The PDK used here is ASAP7 with modified .lib files: the timing, capacitance and power values were changed, while the .lef, .gds and wire RC files are unchanged. All results below are for the modified .lib, and differ from what the original PDK gives.

### config.mk
export PLATFORM = asap7
export DESIGN_NAME = gam_memory_layer_seq
export DESIGN_NICKNAME = d
export VERILOG_FILES = /design/src/rtl/gam_memory_layer_seq.sv
export SDC_FILE = /design/constraint.sdc
export NUM_CORES = 1
export LEC_CHECK = 0
export BC_NLDM_LIB_FILES = /design/modified/asap7sc7p5t_AO_RVT_FF_nldm_211120.lib /design/modified/asap7sc7p5t_INVBUF_RVT_FF_nldm_220122.lib /design/modified/asap7sc7p5t_OA_RVT_FF_nldm_211120.lib /design/modified/asap7sc7p5t_SIMPLE_RVT_FF_nldm_211120.lib /design/modified/asap7sc7p5t_SEQ_RVT_FF_nldm_220123.lib
export BUFFER_PORTS_ARGS = -buffer_cell BUFx2_ASAP7_75t_R
export CORE_ASPECT_RATIO = 0.5
export CORE_MARGIN = 1
export CORE_UTILIZATION = 60
export CORNER = BC
export DETAILED_ROUTE_END_ITERATION = 10
export PLACE_DENSITY = 0.89
export SLEW_MARGIN = 20
export SYNTH_ARGS = -nofsm -noshare
export SYNTH_HDL_FRONTEND = slang
export SYNTH_SLANG_ARGS = --single-unit
export TNS_END_PERCENT = 10
### constraint.sdc
# times in ps, capacitances in fF
create_clock -name clk -period 550 [get_ports clk]
set_input_delay 110 -clock clk [delete_from_list [all_inputs] [get_ports clk]]
set_output_delay 110 -clock clk [all_outputs]
set_load 10 [all_outputs]
### src/rtl/gam_memory_layer_seq.sv
// GAM memory-layer sequencer: scans stored nodes for the two nearest (s1/s2),
// then either reports the winner (recall) or issues the learning writes
// (new node, or update s1/s2 plus connect). Owns node_count and overflow.
module gam_memory_layer_seq #(
  parameter int NODE_AW   = 6,
  parameter int MAX_NODES = 64,
  parameter int DIST_W    = 16
) (
  input  logic                 clk,
  input  logic                 reset,
  input  logic                 learn_en,
  input  logic                 recall_en,
  input  logic                 in_valid,
  output logic                 in_ready,
  output logic                 node_rd_en,
  output logic [NODE_AW-1:0]   node_rd_addr,
  input  logic [DIST_W-1:0]    dist_in,
  output logic                 thr_rd_en,
  input  logic [DIST_W-1:0]    thr_in,
  output logic                 wr_en,
  output logic [1:0]           wr_op,
  output logic [NODE_AW-1:0]   wr_addr,
  output logic [NODE_AW-1:0]   wr_addr2,
  output logic [DIST_W-1:0]    s1_dist,
  output logic [NODE_AW:0]     node_count,
  output logic                 recall_valid,
  output logic [NODE_AW-1:0]   recall_idx,
  output logic                 done,
  output logic                 overflow,
  output logic                 busy
);

  typedef enum logic [3:0] {
    S_IDLE, S_SCAN, S_DRAIN, S_THR_RD, S_DECIDE, S_WR_NEW,
    S_WR_S1, S_WR_S2, S_CONNECT, S_RECALL_OUT, S_DONE
  } state_t;

  localparam logic [1:0]         OP_NEW  = 2'b00;
  localparam logic [1:0]         OP_S1   = 2'b01;
  localparam logic [1:0]         OP_S2   = 2'b10;
  localparam logic [1:0]         OP_CONN = 2'b11;
  localparam logic [NODE_AW:0]   MAX_CNT = MAX_NODES[NODE_AW:0];
  localparam logic [NODE_AW:0]   CNT_ONE = (NODE_AW+1)'(1);
  localparam logic [NODE_AW-1:0] IDX_ONE = NODE_AW'(1);

  state_t              state_q, state_d;
  logic                rec_mode_q, rec_mode_d;
  logic [NODE_AW:0]    cnt_q, cnt_d;
  logic                ovf_q, ovf_d;
  logic                rd_en_q, rd_en_d;
  logic [NODE_AW-1:0]  rd_addr_q, rd_addr_d;
  logic                thr_rd_q, thr_rd_d;
  logic                wr_en_q, wr_en_d;
  logic [1:0]          wr_op_q, wr_op_d;
  logic [NODE_AW-1:0]  wr_addr_q, wr_addr_d;
  logic [NODE_AW-1:0]  wr_addr2_q, wr_addr2_d;
  logic [DIST_W-1:0]   min1_q, min1_d, min2_q, min2_d;
  logic [NODE_AW-1:0]  s1_q, s1_d, s2_q, s2_d;
  logic                s2_vld_q, s2_vld_d;
  logic                rv_q, rv_d;
  logic [NODE_AW-1:0]  ridx_q, ridx_d;
  logic                done_q, done_d;
  logic                cmp_en;
  logic [NODE_AW-1:0]  cmp_idx;
  logic                accept;

  assign in_ready = (state_q == S_IDLE) && (learn_en || recall_en) && !reset;
  assign accept   = in_valid && in_ready;

  // Next-state, winner tracking and registered-output values
  always_comb begin
    state_d    = state_q;
    rec_mode_d = rec_mode_q;
    cnt_d      = cnt_q;
    ovf_d      = ovf_q;
    rd_en_d    = 1'b0;
    rd_addr_d  = rd_addr_q;
    thr_rd_d   = 1'b0;
    wr_en_d    = 1'b0;
    wr_op_d    = wr_op_q;
    wr_addr_d  = wr_addr_q;
    wr_addr2_d = wr_addr2_q;
    min1_d     = min1_q;
    min2_d     = min2_q;
    s1_d       = s1_q;
    s2_d       = s2_q;
    s2_vld_d   = s2_vld_q;
    rv_d       = 1'b0;
    ridx_d     = ridx_q;
    done_d     = 1'b0;
    cmp_en     = 1'b0;
    cmp_idx    = '0;

    // dist_in belongs to the address read one cycle earlier
    if (state_q == S_SCAN && rd_addr_q != '0) begin
      cmp_en  = 1'b1;
      cmp_idx = rd_addr_q - IDX_ONE;
    end else if (state_q == S_DRAIN) begin
      cmp_en  = 1'b1;
      cmp_idx = rd_addr_q;
    end
    if (cmp_en) begin
      if (dist_in < min1_q) begin
        min2_d = min1_q;
        s2_d   = s1_q;
        min1_d = dist_in;
        s1_d   = cmp_idx;
      end else if (dist_in < min2_q) begin
        min2_d = dist_in;
        s2_d   = cmp_idx;
      end
      if (cmp_idx != '0) s2_vld_d = 1'b1;
    end

    case (state_q)
      S_IDLE: begin
        if (accept) begin
          rec_mode_d = recall_en;
          min1_d     = '1;
          min2_d     = '1;
          s1_d       = '0;
          s2_d       = '0;
          s2_vld_d   = 1'b0;
          if (cnt_q == '0) begin
            if (recall_en) begin
              state_d = S_DONE;
              done_d  = 1'b1;
            end else begin
              state_d   = S_WR_NEW;
              wr_en_d   = 1'b1;
              wr_op_d   = OP_NEW;
              wr_addr_d = cnt_q[NODE_AW-1:0];
            end
          end else begin
            state_d   = S_SCAN;
            rd_en_d   = 1'b1;
            rd_addr_d = '0;
          end
        end
      end
      S_SCAN: begin
        if ({1'b0, rd_addr_q} == cnt_q - CNT_ONE) begin
          state_d = S_DRAIN;
        end else begin
          rd_en_d   = 1'b1;
          rd_addr_d = rd_addr_q + IDX_ONE;
        end
      end
      S_DRAIN: begin
        rd_addr_d = '0;
        if (rec_mode_q) begin
          state_d = S_RECALL_OUT;
          rv_d    = 1'b1;
          ridx_d  = s1_d;
        end else begin
          state_d   = S_THR_RD;
          thr_rd_d  = 1'b1;
          wr_addr_d = s1_d;
        end
      end
      S_RECALL_OUT: begin
        state_d = S_DONE;
        done_d  = 1'b1;
      end
      S_THR_RD: state_d = S_DECIDE;
      S_DECIDE: begin
        wr_en_d = 1'b1;
        if (min1_q > thr_in && cnt_q < MAX_CNT) begin
          state_d   = S_WR_NEW;
          wr_op_d   = OP_NEW;
          wr_addr_d = cnt_q[NODE_AW-1:0];
        end else begin
          if (min1_q > thr_in) ovf_d = 1'b1;
          state_d   = S_WR_S1;
          wr_op_d   = OP_S1;
          wr_addr_d = s1_q;
        end
      end
      S_WR_NEW: begin
        if (cnt_q < MAX_CNT) cnt_d = cnt_q + CNT_ONE;
        state_d = S_DONE;
        done_d  = 1'b1;
      end
      S_WR_S1: begin
        if (s2_vld_q) begin
          state_d   = S_WR_S2;
          wr_en_d   = 1'b1;
          wr_op_d   = OP_S2;
          wr_addr_d = s2_q;
        end else begin
          state_d = S_DONE;
          done_d  = 1'b1;
        end
      end
      S_WR_S2: begin
        state_d    = S_CONNECT;
        wr_en_d    = 1'b1;
        wr_op_d    = OP_CONN;
        wr_addr_d  = s1_q;
        wr_addr2_d = s2_q;
      end
      S_CONNECT: begin
        state_d = S_DONE;
        done_d  = 1'b1;
      end
      S_DONE:  state_d = S_IDLE;
      default: state_d = S_IDLE;
    endcase
  end

  // State and output registers; reset aborts any operation immediately
  always_ff @(posedge clk) begin
    if (reset) begin
      state_q    <= S_IDLE;
      rec_mode_q <= 1'b0;
      cnt_q      <= '0;
      ovf_q      <= 1'b0;
      rd_en_q    <= 1'b0;
      rd_addr_q  <= '0;
      thr_rd_q   <= 1'b0;
      wr_en_q    <= 1'b0;
      wr_op_q    <= '0;
      wr_addr_q  <= '0;
      wr_addr2_q <= '0;
      min1_q     <= '0;
      min2_q     <= '0;
      s1_q       <= '0;
      s2_q       <= '0;
      s2_vld_q   <= 1'b0;
      rv_q       <= 1'b0;
      ridx_q     <= '0;
      done_q     <= 1'b0;
    end else begin
      state_q    <= state_d;
      rec_mode_q <= rec_mode_d;
      cnt_q      <= cnt_d;
      ovf_q      <= ovf_d;
      rd_en_q    <= rd_en_d;
      rd_addr_q  <= rd_addr_d;
      thr_rd_q   <= thr_rd_d;
      wr_en_q    <= wr_en_d;
      wr_op_q    <= wr_op_d;
      wr_addr_q  <= wr_addr_d;
      wr_addr2_q <= wr_addr2_d;
      min1_q     <= min1_d;
      min2_q     <= min2_d;
      s1_q       <= s1_d;
      s2_q       <= s2_d;
      s2_vld_q   <= s2_vld_d;
      rv_q       <= rv_d;
      ridx_q     <= ridx_d;
      done_q     <= done_d;
    end
  end

  // A write strobe already on the bus is suppressed while reset is high
  assign wr_en        = wr_en_q && !reset;
  assign node_rd_en   = rd_en_q;
  assign node_rd_addr = rd_addr_q;
  assign thr_rd_en    = thr_rd_q;
  assign wr_op        = wr_op_q;
  assign wr_addr      = wr_addr_q;
  assign wr_addr2     = wr_addr2_q;
  assign s1_dist      = min1_q;
  assign node_count   = cnt_q;
  assign recall_valid = rv_q;
  assign recall_idx   = ridx_q;
  assign done         = done_q;
  assign overflow     = ovf_q;
  assign busy         = (state_q != S_IDLE);

endmodule

### asap7_excerpts/config.mk
# Excerpt of asap7/config.mk
# The design's config.mk overrides what is set with ?=.
export DONT_USE_CELLS          = *x1p*_ASAP7* *xp*_ASAP7*
export DONT_USE_CELLS          += SDF* ICG*
export IO_PLACER_H             ?= M4
export IO_PLACER_V             ?= M5
export MIN_ROUTING_LAYER       ?= M2
export MIN_CLK_ROUTING_LAYER   ?= M4
export MAX_ROUTING_LAYER       ?= M7
### asap7_excerpts/tech.lef
# Excerpt of asap7/lef/asap7_tech_1x_201209.lef
LAYER M2
  TYPE ROUTING ;
  DIRECTION HORIZONTAL ;
  WIDTH 0.018 ;
  PITCH 0.045 0.036 ;
END M2
LAYER M3
  TYPE ROUTING ;
  DIRECTION VERTICAL ;
  PITCH 0.036 ;
  WIDTH 0.018 ;
END M3
LAYER M4
  TYPE ROUTING ;
  DIRECTION HORIZONTAL ;
  PITCH 0.048 ;
  WIDTH 0.024 ;
END M4
LAYER M5
  TYPE ROUTING ;
  DIRECTION VERTICAL ;
  PITCH 0.048 ;
  WIDTH 0.024 ;
END M5
LAYER M6
  TYPE ROUTING ;
  DIRECTION HORIZONTAL ;
  PITCH 0.064 ;
  WIDTH 0.032 ;
END M6
LAYER M7
  TYPE ROUTING ;
  DIRECTION VERTICAL ;
  PITCH 0.064 ;
  WIDTH 0.032 ;
  TYPE ROUTING ;
  DIRECTION VERTICAL ;
END M7
# Excerpt of asap7/lef/asap7sc7p5t_28_R_1x_220121a.lef
SITE asap7sc7p5t
  CLASS CORE ;
  SIZE 0.054 BY 0.270 ;
END asap7sc7p5t
### asap7_excerpts/setRC.tcl
# Excerpt of asap7/setRC.tcl
# Resistance in kohm and capacitance in fF, per um of wire. Final timing uses extracted values instead.
set_layer_rc -layer M2 -resistance 4.62311E-02 -capacitance 1.84542E-01
set_layer_rc -layer M3 -resistance 3.63251E-02 -capacitance 1.53955E-01
set_layer_rc -layer M4 -resistance 2.03083E-02 -capacitance 1.89434E-01
set_layer_rc -layer M5 -resistance 1.93005E-02 -capacitance 1.71593E-01
set_layer_rc -layer M6 -resistance 1.18619E-02 -capacitance 1.76146E-01
set_layer_rc -layer M7 -resistance 1.25311E-02 -capacitance 1.47030E-01
set_wire_rc -signal -resistance 3.23151E-02 -capacitance 1.73323E-01
set_wire_rc -clock -resistance 5.13971E-02 -capacitance 1.44549E-01
### asap7_excerpts/modified/cells.lib
/* Modified .lib (not the original ASAP7 values) */
/* Excerpt of the modified library that the flow read. It holds, for a selection of cell families,
   the type with the most total area after synthesis. It also covers part of the worst setup path
   after synthesis. Delay tables are given for some arcs of that path, cut to the rows and columns
   near its slews and loads. Of an arc's conditions, only those that set its delay on the path are
   kept. The other tables are samples, cut to their first index points. Units and nominal
   conditions, the same in each file, are given once. Everything else is left out. */
/* /design/modified/asap7sc7p5t_AO_RVT_FF_nldm_211120.lib (modified) */
library (asap7sc7p5t_AO_RVT_FF_nldm_211120) {
  delay_model : table_lookup;
  capacitive_load_unit (1,ff);
  leakage_power_unit : "1pW";
  time_unit : "1ps";
  voltage_unit : "1V";
  input_threshold_pct_fall : 50;
  input_threshold_pct_rise : 50;
  nom_voltage : 0.77;
  output_threshold_pct_fall : 50;
  output_threshold_pct_rise : 50;
  slew_lower_threshold_pct_fall : 10;
  slew_lower_threshold_pct_rise : 10;
  slew_upper_threshold_pct_fall : 90;
  slew_upper_threshold_pct_rise : 90;
  lu_table_template (delay_template_7x7_x1) {
    variable_1 : input_net_transition;
    variable_2 : total_output_net_capacitance;
  }
  cell (AO21x1_ASAP7_75t_R) {
    area : 0.08748;
    leakage_power () {
      value : 54.13;
    }
    pin (Y) {
      direction : output;
      function : "(A1 * A2) + (B)";
      timing () {
        related_pin : "A1";
        timing_sense : positive_unate;
        timing_type : combinational;
        cell_rise (delay_template_7x7_x1) {
          index_1 ("5, 10");
          index_2 ("0.72, 1.44");
          values ( \
            "12.6747, 15.0129", \
            "13.5772, 15.9192" \
          );
        }
      }
    }
    pin (A1) {
      direction : input;
      capacitance : 0.570407;
      rise_capacitance : 0.570407;
      fall_capacitance : 0.562669;
    }
    pin (A2) {
      direction : input;
      capacitance : 0.583439;
      rise_capacitance : 0.583439;
      fall_capacitance : 0.583281;
    }
    pin (B) {
      direction : input;
      capacitance : 0.583706;
      rise_capacitance : 0.576673;
      fall_capacitance : 0.583706;
    }
  }
}
/* /design/modified/asap7sc7p5t_INVBUF_RVT_FF_nldm_220122.lib (modified) */
library (asap7sc7p5t_INVBUF_RVT_FF_nldm_211120) {
  lu_table_template (delay_template_7x7_x1) {
    variable_1 : input_net_transition;
    variable_2 : total_output_net_capacitance;
  }
  cell (BUFx2_ASAP7_75t_R) {
    area : 0.0729;
    leakage_power () {
      value : 78.2807;
    }
    pin (Y) {
      direction : output;
      function : "A";
    }
    pin (A) {
      direction : input;
      capacitance : 0.698221;
      rise_capacitance : 0.698221;
      fall_capacitance : 0.697814;
    }
  }
  cell (BUFx6f_ASAP7_75t_R) {
    area : 0.1458;
    pin (Y) {
      direction : output;
      function : "A";
      timing () {
        related_pin : "A";
        timing_sense : positive_unate;
        timing_type : combinational;
        cell_fall (delay_template_7x7_x1) {
          index_1 ("5, 10, 20");
          index_2 ("5.76, 11.52, 23.04, 46.08");
          values ( \
            "13.5589, 16.3544, 21.3135, 30.7433", \
            "15.2838, 18.0999, 23.049, 32.4778", \
            "18.4464, 21.2109, 26.1573, 35.6111" \
          );
        }
      }
    }
    pin (A) {
      direction : input;
      capacitance : 1.61312;
      rise_capacitance : 1.61312;
      fall_capacitance : 1.60884;
    }
  }
  cell (INVx1_ASAP7_75t_R) {
    area : 0.04374;
    leakage_power () {
      value : 27.0714;
    }
    pin (Y) {
      direction : output;
      function : "!A";
      timing () {
        related_pin : "A";
        timing_sense : negative_unate;
        timing_type : combinational;
        cell_rise (delay_template_7x7_x1) {
          index_1 ("5, 10, 20");
          index_2 ("0.72, 1.44");
          values ( \
            "7.72209, 10.6583", \
            "9.9196, 13.1586", \
            "13.0295, 17.3319" \
          );
        }
      }
    }
    pin (A) {
      direction : input;
      capacitance : 0.936691;
      rise_capacitance : 0.936639;
      fall_capacitance : 0.936691;
    }
  }
}
/* /design/modified/asap7sc7p5t_OA_RVT_FF_nldm_211120.lib (modified) */
library (asap7sc7p5t_OA_RVT_FF_nldm_211120) {
  lu_table_template (delay_template_7x7_x1) {
    variable_1 : input_net_transition;
    variable_2 : total_output_net_capacitance;
  }
  power_lut_template (power_template_7x7_x1) {
    variable_1 : input_transition_time;
    variable_2 : total_output_net_capacitance;
  }
  cell (OA211x2_ASAP7_75t_R) {
    area : 0.11664;
    leakage_power () {
      value : 84.5999;
    }
    pin (Y) {
      direction : output;
      function : "(A1 * B * C) + (A2 * B * C)";
      timing () {
        related_pin : "A1";
        timing_sense : positive_unate;
        timing_type : combinational;
        cell_fall (delay_template_7x7_x1) {
          index_1 ("5, 10, 20");
          index_2 ("1.44, 2.88");
          values ( \
            "36.6445, 41.2106", \
            "38.3465, 42.9347", \
            "41.8812, 46.4417" \
          );
        }
      }
      timing () {
        related_pin : "B";
        timing_sense : positive_unate;
        timing_type : combinational;
        when : "(A1 * A2 * C)";
        cell_fall (delay_template_7x7_x1) {
          index_1 ("10, 20");
          index_2 ("1.44, 2.88, 5.76");
          values ( \
            "44.5334, 49.2494, 56.7665", \
            "49.6628, 54.3855, 61.9056" \
          );
        }
      }
      internal_power () {
        related_pin : "C";
        when : "(!A1 * A2 * B)";
        rise_power (power_template_7x7_x1) {
          index_1 ("5, 10");
          index_2 ("1.44, 2.88");
          values ( \
            "0.476486, 0.488942", \
            "0.472067, 0.484102" \
          );
        }
      }
    }
    pin (A1) {
      direction : input;
      capacitance : 0.546578;
      rise_capacitance : 0.542005;
      fall_capacitance : 0.546578;
    }
    pin (A2) {
      direction : input;
      capacitance : 0.576123;
      rise_capacitance : 0.575768;
      fall_capacitance : 0.576123;
    }
    pin (B) {
      direction : input;
      capacitance : 0.441387;
      rise_capacitance : 0.441387;
      fall_capacitance : 0.434594;
    }
    pin (C) {
      direction : input;
      capacitance : 0.451734;
      rise_capacitance : 0.451734;
      fall_capacitance : 0.443533;
    }
  }
  cell (OA31x2_ASAP7_75t_R) {
    area : 0.2187;
    pin (Y) {
      direction : output;
      function : "(A1 * B1) + (A2 * B1) + (A3 * B1)";
      timing () {
        related_pin : "A1";
        timing_sense : positive_unate;
        timing_type : combinational;
        cell_rise (delay_template_7x7_x1) {
          index_1 ("40, 80, 160");
          index_2 ("1.44, 2.88");
          values ( \
            "50.6091, 55.0719", \
            "62.6633, 67.3735", \
            "80.2916, 85.3272" \
          );
        }
      }
    }
    pin (A1) {
      direction : input;
      capacitance : 0.986628;
      rise_capacitance : 0.968318;
      fall_capacitance : 0.986628;
    }
    pin (A2) {
      direction : input;
      capacitance : 0.990978;
      rise_capacitance : 0.974907;
      fall_capacitance : 0.990978;
    }
    pin (A3) {
      direction : input;
      capacitance : 1.17028;
      rise_capacitance : 1.17028;
      fall_capacitance : 1.16867;
    }
    pin (B1) {
      direction : input;
      capacitance : 0.561726;
      rise_capacitance : 0.561726;
      fall_capacitance : 0.554126;
    }
  }
}
/* /design/modified/asap7sc7p5t_SIMPLE_RVT_FF_nldm_211120.lib (modified) */
library (asap7sc7p5t_SIMPLE_RVT_FF_nldm_250407) {
  lu_table_template (delay_template_7x7) {
    variable_1 : input_net_transition;
    variable_2 : total_output_net_capacitance;
  }
  power_lut_template (power_template_7x7) {
    variable_1 : input_transition_time;
    variable_2 : total_output_net_capacitance;
  }
  cell (AND2x2_ASAP7_75t_R) {
    area : 0.08748;
    cell_leakage_power : 75.8533;
    leakage_power () {
      value : 75.8533;
    }
    pin (Y) {
      direction : output;
      function : "(A * B)";
      timing () {
        related_pin : "A";
        timing_sense : positive_unate;
        timing_type : combinational;
        cell_rise (delay_template_7x7) {
          index_1 ("5, 10");
          index_2 ("1.44, 2.88, 5.76");
          values ( \
            "16.419, 19.2304, 24.0801", \
            "17.5149, 20.3236, 25.167" \
          );
        }
      }
    }
    pin (A) {
      direction : input;
      capacitance : 0.520285;
      rise_capacitance : 0.520285;
      fall_capacitance : 0.509897;
    }
    pin (B) {
      direction : input;
      capacitance : 0.53085;
      rise_capacitance : 0.530048;
      fall_capacitance : 0.53085;
    }
  }
  cell (MAJx2_ASAP7_75t_R) {
    area : 0.13122;
    cell_leakage_power : 88.6966;
    leakage_power () {
      value : 88.6966;
    }
    pin (Y) {
      direction : output;
      function : "(A * B) + (A * C) + (B * C)";
      timing () {
        related_pin : "A";
        timing_sense : positive_unate;
        timing_type : combinational;
        cell_rise (delay_template_7x7) {
          index_1 ("5, 10");
          index_2 ("1.44, 2.88, 5.76");
          values ( \
            "27.6306, 31.9054, 39.2184", \
            "30.032, 34.3002, 41.5953" \
          );
        }
      }
    }
    pin (A) {
      direction : input;
      capacitance : 0.613883;
      rise_capacitance : 0.613883;
      fall_capacitance : 0.613598;
    }
    pin (B) {
      direction : input;
      capacitance : 1.16315;
      rise_capacitance : 1.15287;
      fall_capacitance : 1.16315;
    }
    pin (C) {
      direction : input;
      capacitance : 1.00167;
      rise_capacitance : 0.999294;
      fall_capacitance : 1.00167;
    }
  }
  cell (NAND2x1_ASAP7_75t_R) {
    area : 0.08748;
    cell_leakage_power : 48.9253;
    leakage_power () {
      value : 48.9253;
    }
    pin (Y) {
      direction : output;
      function : "(!A) + (!B)";
    }
    pin (A) {
      direction : input;
      capacitance : 1.01424;
      rise_capacitance : 1.01424;
      fall_capacitance : 0.982591;
    }
    pin (B) {
      direction : input;
      capacitance : 1.01572;
      rise_capacitance : 1.0142;
      fall_capacitance : 1.01572;
    }
  }
  cell (NAND2x2_ASAP7_75t_R) {
    area : 0.1458;
    pin (Y) {
      direction : output;
      function : "(!A) + (!B)";
      timing () {
        related_pin : "B";
        timing_sense : negative_unate;
        timing_type : combinational;
        cell_rise (delay_template_7x7) {
          index_1 ("10, 20");
          index_2 ("1.44, 2.88, 5.76");
          values ( \
            "14.816, 18.7784, 26.2763", \
            "19.0185, 24.2442, 32.5717" \
          );
        }
      }
    }
    pin (A) {
      direction : input;
      capacitance : 1.97314;
      rise_capacitance : 1.97314;
      fall_capacitance : 1.91402;
    }
    pin (B) {
      direction : input;
      capacitance : 2.08845;
      rise_capacitance : 2.08487;
      fall_capacitance : 2.08845;
    }
  }
  cell (NOR2x1_ASAP7_75t_R) {
    area : 0.08748;
    cell_leakage_power : 44.038;
    leakage_power () {
      value : 44.038;
    }
    pin (Y) {
      direction : output;
      function : "(!A * !B)";
      timing () {
        related_pin : "A";
        timing_sense : negative_unate;
        timing_type : combinational;
        cell_rise (delay_template_7x7) {
          index_1 ("5, 10");
          index_2 ("0.72, 1.44, 2.88");
          values ( \
            "10.7772, 13.7777, 19.6464", \
            "12.713, 15.8093, 21.7073" \
          );
        }
      }
    }
    pin (A) {
      direction : input;
      capacitance : 1.11123;
      rise_capacitance : 1.07381;
      fall_capacitance : 1.11123;
    }
    pin (B) {
      direction : input;
      capacitance : 1.12627;
      rise_capacitance : 1.12627;
      fall_capacitance : 1.12427;
    }
  }
  cell (OR2x2_ASAP7_75t_R) {
    area : 0.08748;
    pin (Y) {
      direction : output;
      function : "(A) + (B)";
      timing () {
        related_pin : "A";
        timing_sense : positive_unate;
        timing_type : combinational;
        cell_fall (delay_template_7x7) {
          index_1 ("5, 10, 20, 40");
          index_2 ("1.44, 2.88");
          values ( \
            "29.2516, 33.576", \
            "31.3387, 35.6597", \
            "35.2722, 39.5949", \
            "41.3264, 45.7931" \
          );
        }
      }
    }
    pin (A) {
      direction : input;
      capacitance : 0.551154;
      rise_capacitance : 0.539051;
      fall_capacitance : 0.551154;
    }
    pin (B) {
      direction : input;
      capacitance : 0.54916;
      rise_capacitance : 0.54916;
      fall_capacitance : 0.548612;
    }
  }
  cell (OR3x1_ASAP7_75t_R) {
    area : 0.08748;
    cell_leakage_power : 61.8857;
    leakage_power () {
      value : 61.8857;
    }
    pin (Y) {
      direction : output;
      function : "(A) + (B) + (C)";
      internal_power () {
        related_pin : "C";
        rise_power (power_template_7x7) {
          index_1 ("5, 10");
          index_2 ("0.72, 1.44");
          values ( \
            "0.458272, 0.473269", \
            "0.446863, 0.458788" \
          );
        }
      }
    }
    pin (A) {
      direction : input;
      capacitance : 0.627547;
      rise_capacitance : 0.627547;
      fall_capacitance : 0.626368;
    }
    pin (B) {
      direction : input;
      capacitance : 0.58866;
      rise_capacitance : 0.577402;
      fall_capacitance : 0.58866;
    }
    pin (C) {
      direction : input;
      capacitance : 0.620417;
      rise_capacitance : 0.607836;
      fall_capacitance : 0.620417;
    }
  }
  cell (XOR2x1_ASAP7_75t_R) {
    area : 0.17496;
    pin (Y) {
      direction : output;
      function : "(A * !B) + (!A * B)";
      timing () {
        related_pin : "B";
        timing_sense : positive_unate;
        timing_type : combinational;
        when : "!A";
        cell_fall (delay_template_7x7) {
          index_1 ("5, 10, 20");
          index_2 ("0.72, 1.44");
          values ( \
            "20.9688, 22.8838", \
            "22.8791, 24.7748", \
            "26.9376, 28.8079" \
          );
        }
      }
    }
    pin (A) {
      direction : input;
      capacitance : 2.34662;
      rise_capacitance : 2.34662;
      fall_capacitance : 2.32903;
    }
    pin (B) {
      direction : input;
      capacitance : 2.34175;
      rise_capacitance : 2.34175;
      fall_capacitance : 2.25702;
    }
  }
  cell (XOR2x2_ASAP7_75t_R) {
    area : 0.16038;
    cell_leakage_power : 96.2092;
    leakage_power () {
      value : 96.2092;
    }
    pin (Y) {
      direction : output;
      function : "(A * !B) + (!A * B)";
    }
    pin (A) {
      direction : input;
      capacitance : 1.37424;
      rise_capacitance : 1.26783;
      fall_capacitance : 1.37424;
    }
    pin (B) {
      direction : input;
      capacitance : 1.4928;
      rise_capacitance : 1.4928;
      fall_capacitance : 1.48378;
    }
  }
}
/* /design/modified/asap7sc7p5t_SEQ_RVT_FF_nldm_220123.lib (modified) */
library (asap7sc7p5t_SEQ_RVT_FF_nldm_220123) {
  lu_table_template (delay_template_7x7) {
    variable_1 : input_net_transition;
    variable_2 : total_output_net_capacitance;
  }
  power_lut_template (passive_power_template_7x1) {
    variable_1 : input_transition_time;
  }
  cell (DFFHQNx1_ASAP7_75t_R) {
    area : 0.2916;
    leakage_power () {
      value : 90.4188;
    }
    pin (QN) {
      direction : output;
      function : "IQN";
      timing () {
        related_pin : "CLK";
        timing_sense : non_unate;
        timing_type : rising_edge;
        cell_rise (delay_template_7x7) {
          index_1 ("5, 10, 20");
          index_2 ("0.72, 1.44, 2.88");
          values ( \
            "41.8561, 45.9869, 52.7408", \
            "43.8065, 47.8879, 54.6495", \
            "46.9857, 51.119, 57.8717" \
          );
        }
      }
    }
    pin (CLK) {
      direction : input;
      capacitance : 0.480249;
      rise_capacitance : 0.476053;
      fall_capacitance : 0.480249;
      internal_power () {
        when : "(!D * !QN)";
        fall_power (passive_power_template_7x1) {
          index_1 ("5, 10");
          values ( \
            "0.832129, 0.825412" \
          );
        }
      }
    }
    pin (D) {
      direction : input;
      capacitance : 0.571642;
      rise_capacitance : 0.571642;
      fall_capacitance : 0.569716;
    }
    ff (IQN,IQNN) {
      clocked_on : "CLK";
      next_state : "!D";
    }
  }
}
(results with the modified .lib)
Yosys cells after proc, flatten, opt, wreduce, memory -nomap -nowiden --
Cells that the tools add are included. W data, S select, Z words.
Storage, ports and cells: bits in registers 89, word-level logic and storage cells 141
Cells by class: add/subtract/negate cells 4, magnitude comparators 4, equal/unequal tests 18, muxes and demuxes 67, bitwise gates (word level) 2, reduce and logical (&&, ||, !) cells 27
Operators with widths (count):
- $mux W16 | 9
- $mux W6 | 20
- $lt A16 B16 Y1 | 2
- $pmux W4 S8 | 1
- $pmux W6 S5 | 1
- $mux W4 | 6
- $mux W1 | 20
- $pmux W6 S3 | 1
- $eq A4 B3 Y1 const B | 4
- $gt A16 B16 Y1 | 1
- $ne A2 B2 Y1 const B | 6
- $reduce_bool A6 Y1 | 2
- $mux W2 | 5
- $eq A4 B2 Y1 const B | 2
- $eq A4 B4 Y1 const B | 2
- $pmux W2 S4 | 1
- $reduce_and A2 Y1 | 4
- $reduce_bool A4 Y1 | 2
- $add A7 B1 Y7 const B | 1
- $eq A6 B7 Y1 | 1
- $logic_not A7 Y1 | 1
- $lt A7 B7 Y1 const B | 1
- $sub A7 B1 Y7 const B | 1
- $add A6 B1 Y6 const B | 1
- other kinds (18) | 27

Logic depth before layout (Yosys ltp) --
word-level depth 8, mapped depth 11, mapped depth without buffers 7

Worst setup path before layout --
No wires, ideal clock.
path kind input -> register, start in dist_in[7], end reg s2_q[3], setup time 18.2 ps, data arrival time 424.0 ps, required time 531.8 ps, setup slack 107.9 ps, cell stages on the path 10, path buffers 3, cell sequence BUFx6f -> XOR2x1 -> OA211x2 -> OA211x2 -> OA211x2 -> BUFx6f -> OR2x2 -> BUFx6f -> NAND2x2 -> OA31x2
On the way: word-level cells in the longest chain between the ends 6
RTL lines:
- from (decl) | line 17 | input logic [DIST_W-1:0] dist_in,
- $lt A16 B16 Y1 | line 108 | end else if (dist_in < min2_q) begin
- $mux W6 | line 108
- $mux W6 * | line 103 | if (dist_in < min1_q) begin
- $mux W6 * | line 102 | if (cmp_en) begin
- $mux W6 | line 117 | if (accept) begin
- $mux W6 * | line 115 | case (state_q)
- to (signal assigned) | line 228 | s2_q <= '0;
- to (signal assigned) | line 248 | s2_q <= s2_d;
- to (decl) | line 58 | logic [NODE_AW-1:0] s1_q, s1_d, s2_q, s2_d;
Every way passes the cells marked *; elsewhere a longest branch is shown, timed or not. A chain may end at the register's enable or synchronous reset.

Worst setup path after layout --
start reg state_q[1], end reg min1_q[1], in the netlist s1_dist[1]
On the way: word-level cells in the longest chain between the ends 6
RTL lines:
- from (decl) | line 46 | state_t state_q, state_d;
- from (signal assigned) | line 234 | state_q <= state_d;
- $eq A4 B2 Y1, or another cell as far along | line 98 | end else if (state_q == S_DRAIN) begin
- $mux W1, or another cell as far along | line 98
- $mux W1 or $logic_and A1 B1 Y1 (tied branches) | line 95, 67
- $mux W16 or $logic_and A1 B1 Y1 (tied branches) | line 102, 68
- $mux W16 | line 117
- $mux W16 * | line 115
- to (signal assigned) | line 245 | min1_q <= min1_d;
- to (decl) | line 57 | logic [DIST_W-1:0] min1_q, min1_d, min2_q, min2_d;
Marks and branches as above.

The excerpt's cells in the synthesized netlist --
Cells by type:
- DFFHQNx1 | count 89, total area 25.952 um2
- OA211x2 | count 57, total area 6.648 um2
- OR3x1 | count 63, total area 5.511 um2
- NOR2x1 | count 62, total area 5.424 um2
- AO21x1 | count 50, total area 4.374 um2
- AND2x2 | count 49, total area 4.287 um2
- INVx1 | count 97, total area 4.243 um2
- XOR2x2 | count 25, total area 4.010 um2
- BUFx2 | count 51, total area 3.718 um2
- NAND2x1 | count 24, total area 2.100 um2
- OA31x2 | count 7, total area 1.531 um2
- OR2x2 | count 17, total area 1.487 um2
- MAJx2 | count 8, total area 1.050 um2
- BUFx6f | count 5, total area 0.729 um2
- XOR2x1 | count 1, total area 0.175 um2
- NAND2x2 | count 1, total area 0.146 um2
- types not in the excerpt (28) | count 246, total area 31.566 um2
- total | count 852, total area 102.949 um2

Cell delays on the worst setup path before layout --
No wires, ideal clock.
Start of the path: path kind input -> register, input arrival 110.0 ps
Arcs:
- BUFx6f | pins A to Y, edge in and out fall to fall, input transition 0.0 ps, output load 7.56 fF, arc delay 12.7 ps, arrival at the output 122.7 ps
- XOR2x1 | pins B to Y, edge in and out fall to fall, input transition 10.0 ps, output load 0.44 fF, arc delay 22.1 ps, arrival at the output 144.8 ps
- OA211x2 | pins C to Y, edge in and out fall to fall, input transition 11.1 ps, output load 0.96 fF, arc delay 46.0 ps, arrival at the output 190.9 ps
- OA211x2 | pins B to Y, edge in and out fall to fall, input transition 16.5 ps, output load 0.55 fF, arc delay 44.9 ps, arrival at the output 235.8 ps
- OA211x2 | pins A1 to Y, edge in and out fall to fall, input transition 14.8 ps, output load 1.61 fF, arc delay 40.6 ps, arrival at the output 276.4 ps
- BUFx6f | pins A to Y, edge in and out fall to fall, input transition 19.3 ps, output load 12.53 fF, arc delay 21.4 ps, arrival at the output 297.8 ps
- OR2x2 | pins A to Y, edge in and out fall to fall, input transition 14.6 ps, output load 1.61 fF, arc delay 33.6 ps, arrival at the output 331.4 ps
- BUFx6f | pins A to Y, edge in and out fall to fall, input transition 15.1 ps, output load 9.74 fF, arc delay 18.8 ps, arrival at the output 350.3 ps
- NAND2x2 | pins B to Y, edge in and out fall to rise, input transition 12.1 ps, output load 4.75 fF, arc delay 24.9 ps, arrival at the output 375.1 ps
- OA31x2 | pins A1 to Y, edge in and out rise to rise, input transition 43.1 ps, output load 0.57 fF, arc delay 48.8 ps, arrival at the output 424.0 ps
At the end point: data arrival time 424.0 ps, required time 531.8 ps, setup slack 107.9 ps

(results with the modified .lib)
==> run_results.csv <==
group,metric,value,unit
run_status,status,"completed",
global_routing,grt_max_degree,49,
synth,synth_cell_types,44,
synth,synthAdderAreaFrac,0.0102,
drt,drt_pass1_iterations,4,
timing,setup_violations,0,
drt,remaining_drc_errors,0,
drt,routed_via_density,8.45,
synth,synth_largest_area_cell,"DFFHQNx1",
synth,ys_warn_count,1,
hold_path,hold_path_depth,1,
placed_design,dp.cells,965,
floorplan,initial_core_util,0.607,
synth,ys_ff_latch,89,
layout,seq_area,26.0,um2
clock_network,cts-resized-gates,0,
global_routing,grt_use_total,0.120,
placed_design,routabilityCongestion,0.636,
setup_path,crit_path_cell_trace,"NOR2x2 > AOI21x1 > OR3x1 > NOR2x1 > OA211x2 > NOR2x1",
setup_path,regToRegEndpoint,"s1_dist[1]",
job,cap_violations,0,
setup_path,cp_max_fo,17,
timing,fmax,2010,MHz
setup_path,ff2ff_setup_slack,52,ps
timing,fin_crit,498,ps
synth,synth_top_area_frac,0.252,
drt,m2_length,826,um
setup_path,startpoint_type,"flop",
global_routing,overflow,0,
setup_path,reg2reg_depth,6,
global_routing,first_global_vias,7426,
clock_network,holdBufCountCts,0,
synth,async_reset_ff_frac,0,
power,p_per_area,16400,mW/mm2
placed_design,dp_hpwl,1760,um
floorplan,core_area,170,um2
global_routing,grt_first_pass_wirelength,3630,um
setup_path,crit_path_frequent_cell,"NOR2x1",
layout,drive_above_1_share,0.395,
timing,fin_crit_sh,0.906,
synth,synth_comb_area_leader,"compound AO/OA/AOI/OAI gates",
floorplan,dieArea,231,um2
setup_path,worstPathArrival,534,ps
layout,multi_input_area,67.2,um2
clock_network,clkTransAtPathRegs,21,ps
floorplan,rows,34,
clock_network,clk_latency,53,ps
synth,syn-num-nets,889,
drt,wl_m4,322,um
timing,finalClockSkew,5.29,ps
synth,synth_seq_area_share,0.252,
synth,synthTopCellsByArea,"DFFHQNx1 (25%), OA211x2 (6.5%), OR3x1 (5.4%), NOR2x1 (5.3%), AO21x1 (4.2%)",
synth,synth-compound-area-share,0.317,
layout,fin_nets,945,
drt,drt.antenna.violating_nets,0,
power,ir_drop,3.99,mV
floorplan,die_w,20.5,um
clock_network,cts_setup_buffers,0,
setup_path,crit_path_end_kind,"flop",
clock_network,cts_tree,"built",
clock_network,ctsRootBufferMaster,"BUFx4",
layout,fillerInstances,901,
setup_path,crit_type,"reg -> reg",
timing,worstMarginPinSlew,152,ps
placed_design,port_buffers,93,
floorplan,die_h,11.3,um
setup_path,cp-endpoint,"s1_dist[1]",
drt,drt-initial-drc-count,252,
clock_network,cts_buffers,9,
synth,synth-simple-area-share,0.261,
setup_path,required,586,ps
clock_network,cts_buffer_depth,2,
hold_path,hold_class,"reg -> reg",
setup_path,r2r_start,"state_q[1]",
layout,instances_no_fill,981,
clock_network,htree_levels,3,
timing,relSlewSlack,0.527,
power,p_leak,51.7,nW
synth,syn_inst,852,
setup_path,worst_path_max_delay_cell,"NOR2x1",
clock_network,clock-sinks,89,
synth,synth_ff_type,"DFFHQNx1",
synth,netlist_area,103,um2
timing,maxSlewViolCount,0,
timing,rsz0062_at_grt,"no",
drt,drt-total-wl,2320,um
drt,vias,8289,
drt,detail_route.wl_per_cell,2.37,um
drt,dr_wl_m3,1110,um
layout,n_antenna_cell,0,
setup_path,startpoint,"state_q[1]",
synth,synth.avg_cell_area,0.121,um2
setup_path,slowest_delay,104,ps
layout,syn2layout_area_growth,5.92,%
floorplan,num_io_pins,94,
synth,synthXorXnorAreaFrac,0.0640,
timing,tns,0,ps
timing,hold_viol_final,0,
## worst max-delay path: cells and delay by family, from the launching register on
kind / cells / cell delay [ps]
AO/OA/AOI/OAI: 2 / 112
AND/OR/NAND/NOR: 4 / 264
flip-flops: 1 / 99
## cells by family after synthesis
logic type / count (synthesis)
AOI/OAI and AO/OA: 264
xor gates and xnor gates: 41
adders and majority gates: 8
buffers and inverters: 162
DFF: 89
and+or+nand+nor: 288
## through the flow
stage / util / area [um2] / total power, mW / setup slack [ps] / hold slack [ps]
3_3_place_gp: 0.635 / 108 / 1.62 / 29.3 / 44.2
5_1_grt: 0.643 / 109 / 1.82 / 36.2 / 47.2
6_report: 0.643 / 109 / 1.79 / 51.8 / 45.0
3_5_place_dp: 0.635 / 108 / 1.63 / 19.8 / 44.6
2_1_floorplan: - / 103 / 1.54 / 108 / 43.3
4_1_cts: 0.643 / 109 / 1.78 / 62.1 / 45.0
## how the worst min path moves through the flow
stage                     startpoint       end  slack, ps
after floorplan             overflow  overflow         43
after global placement      overflow  overflow         44
after detailed placement    overflow  overflow         45
after CTS                   overflow  overflow         45
after global routing        overflow  overflow         47
final                       overflow  overflow         45
## area by class of cell
| type | count | share of cell area |
|---|---|---|
| Timing Repair Buffer | 108 | 0.0747 |
| Sequential cell | 89 | 0.238 |
| Clock inverter | 6 | 0.00374 |
| Inverter | 99 | 0.0400 |
| Clock buffer | 10 | 0.00909 |
| Multi-Input combinational cell | 601 | 0.616 |
| Tap cell | 68 | 0.0182 |
## registers in the layout, summed over array words and instances, names as in the netlist
| register | flops |
|---|---|
| min2_q | 16 |
| s1_dist | 16 |
| node_count | 7 |
| node_rd_addr | 6 |
| recall_idx | 6 |
| s1_q | 6 |
| s2_q | 6 |
| wr_addr2 | 6 |
| wr_addr | 6 |
| state_q | 4 |
| wr_op | 2 |
| done | 1 |
| node_rd_en | 1 |
| overflow | 1 |
| rec_mode_q | 1 |
| recall_valid | 1 |
| s2_vld_q | 1 |
| thr_rd_en | 1 |
| wr_en_q | 1 |
## where the power goes
group	internal, mW	leakage (nW)	switching, mW	total [mW]
Combinational	0.672	42.1	0.480	1.15
Clock	0.0623	0.872	0.0902	0.153
Sequential	0.391	8.74	0.0917	0.482
## layout by cell type, fill, tap and decap left out, drive strengths merged, types with 15 or more instances in the layout
master / synthesis / layout
BUF: 63 / 118
INV: 99 / 105
DFFHQN: 89 / 89
OR3: 63 / 63
NOR2: 63 / 63
OA211: 57 / 57
AO21: 50 / 50
AND2: 49 / 49
OA21: 39 / 39
AND3: 28 / 28
XOR2: 26 / 26
NAND2: 25 / 25
AO221: 23 / 23
AOI21: 19 / 19
OAI21: 18 / 18
OR2: 17 / 17
XNOR2: 15 / 15
OAI22: 15 / 15
## synth_stat cells (5+ instances only)
cell type / instances
OA211x2: 57
OA21x2: 39
NAND3x1: 5
OA22x2: 5
NAND2x1: 24
AOI211x1: 8
BUFx6f: 5
OR4x1: 11
AO221x1: 23
NOR2x1: 62
OAI21x1: 18
AO21x1: 50
OAI22x1: 15
AOI21x1: 19
OA31x2: 7
NOR3x1: 6
MAJx2: 8
OR3x1: 63
XNOR2x2: 15
OR2x2: 17
DFFHQNx1: 89
AND4x1: 12
AND3x1: 28
INVx1: 97
BUFx2: 51
AO22x1: 7
XOR2x2: 25
AND2x2: 49
## metal layers
| metal | track usage | vias up | part of all wire |
|---|---|---|---|
| M1 | - | 3122 | - |
| M5 | 0.0245 | 4 | 0.027 |
| M4 | 0.0359 | 91 | 0.14 |
| M6 | 0 | 0 | 0.00043 |
| M3 | 0.243 | 688 | 0.48 |
| M2 | 0.277 | 4384 | 0.36 |
| M7 | 0 | - | 0 |
(Power assumes the default switching activity.)
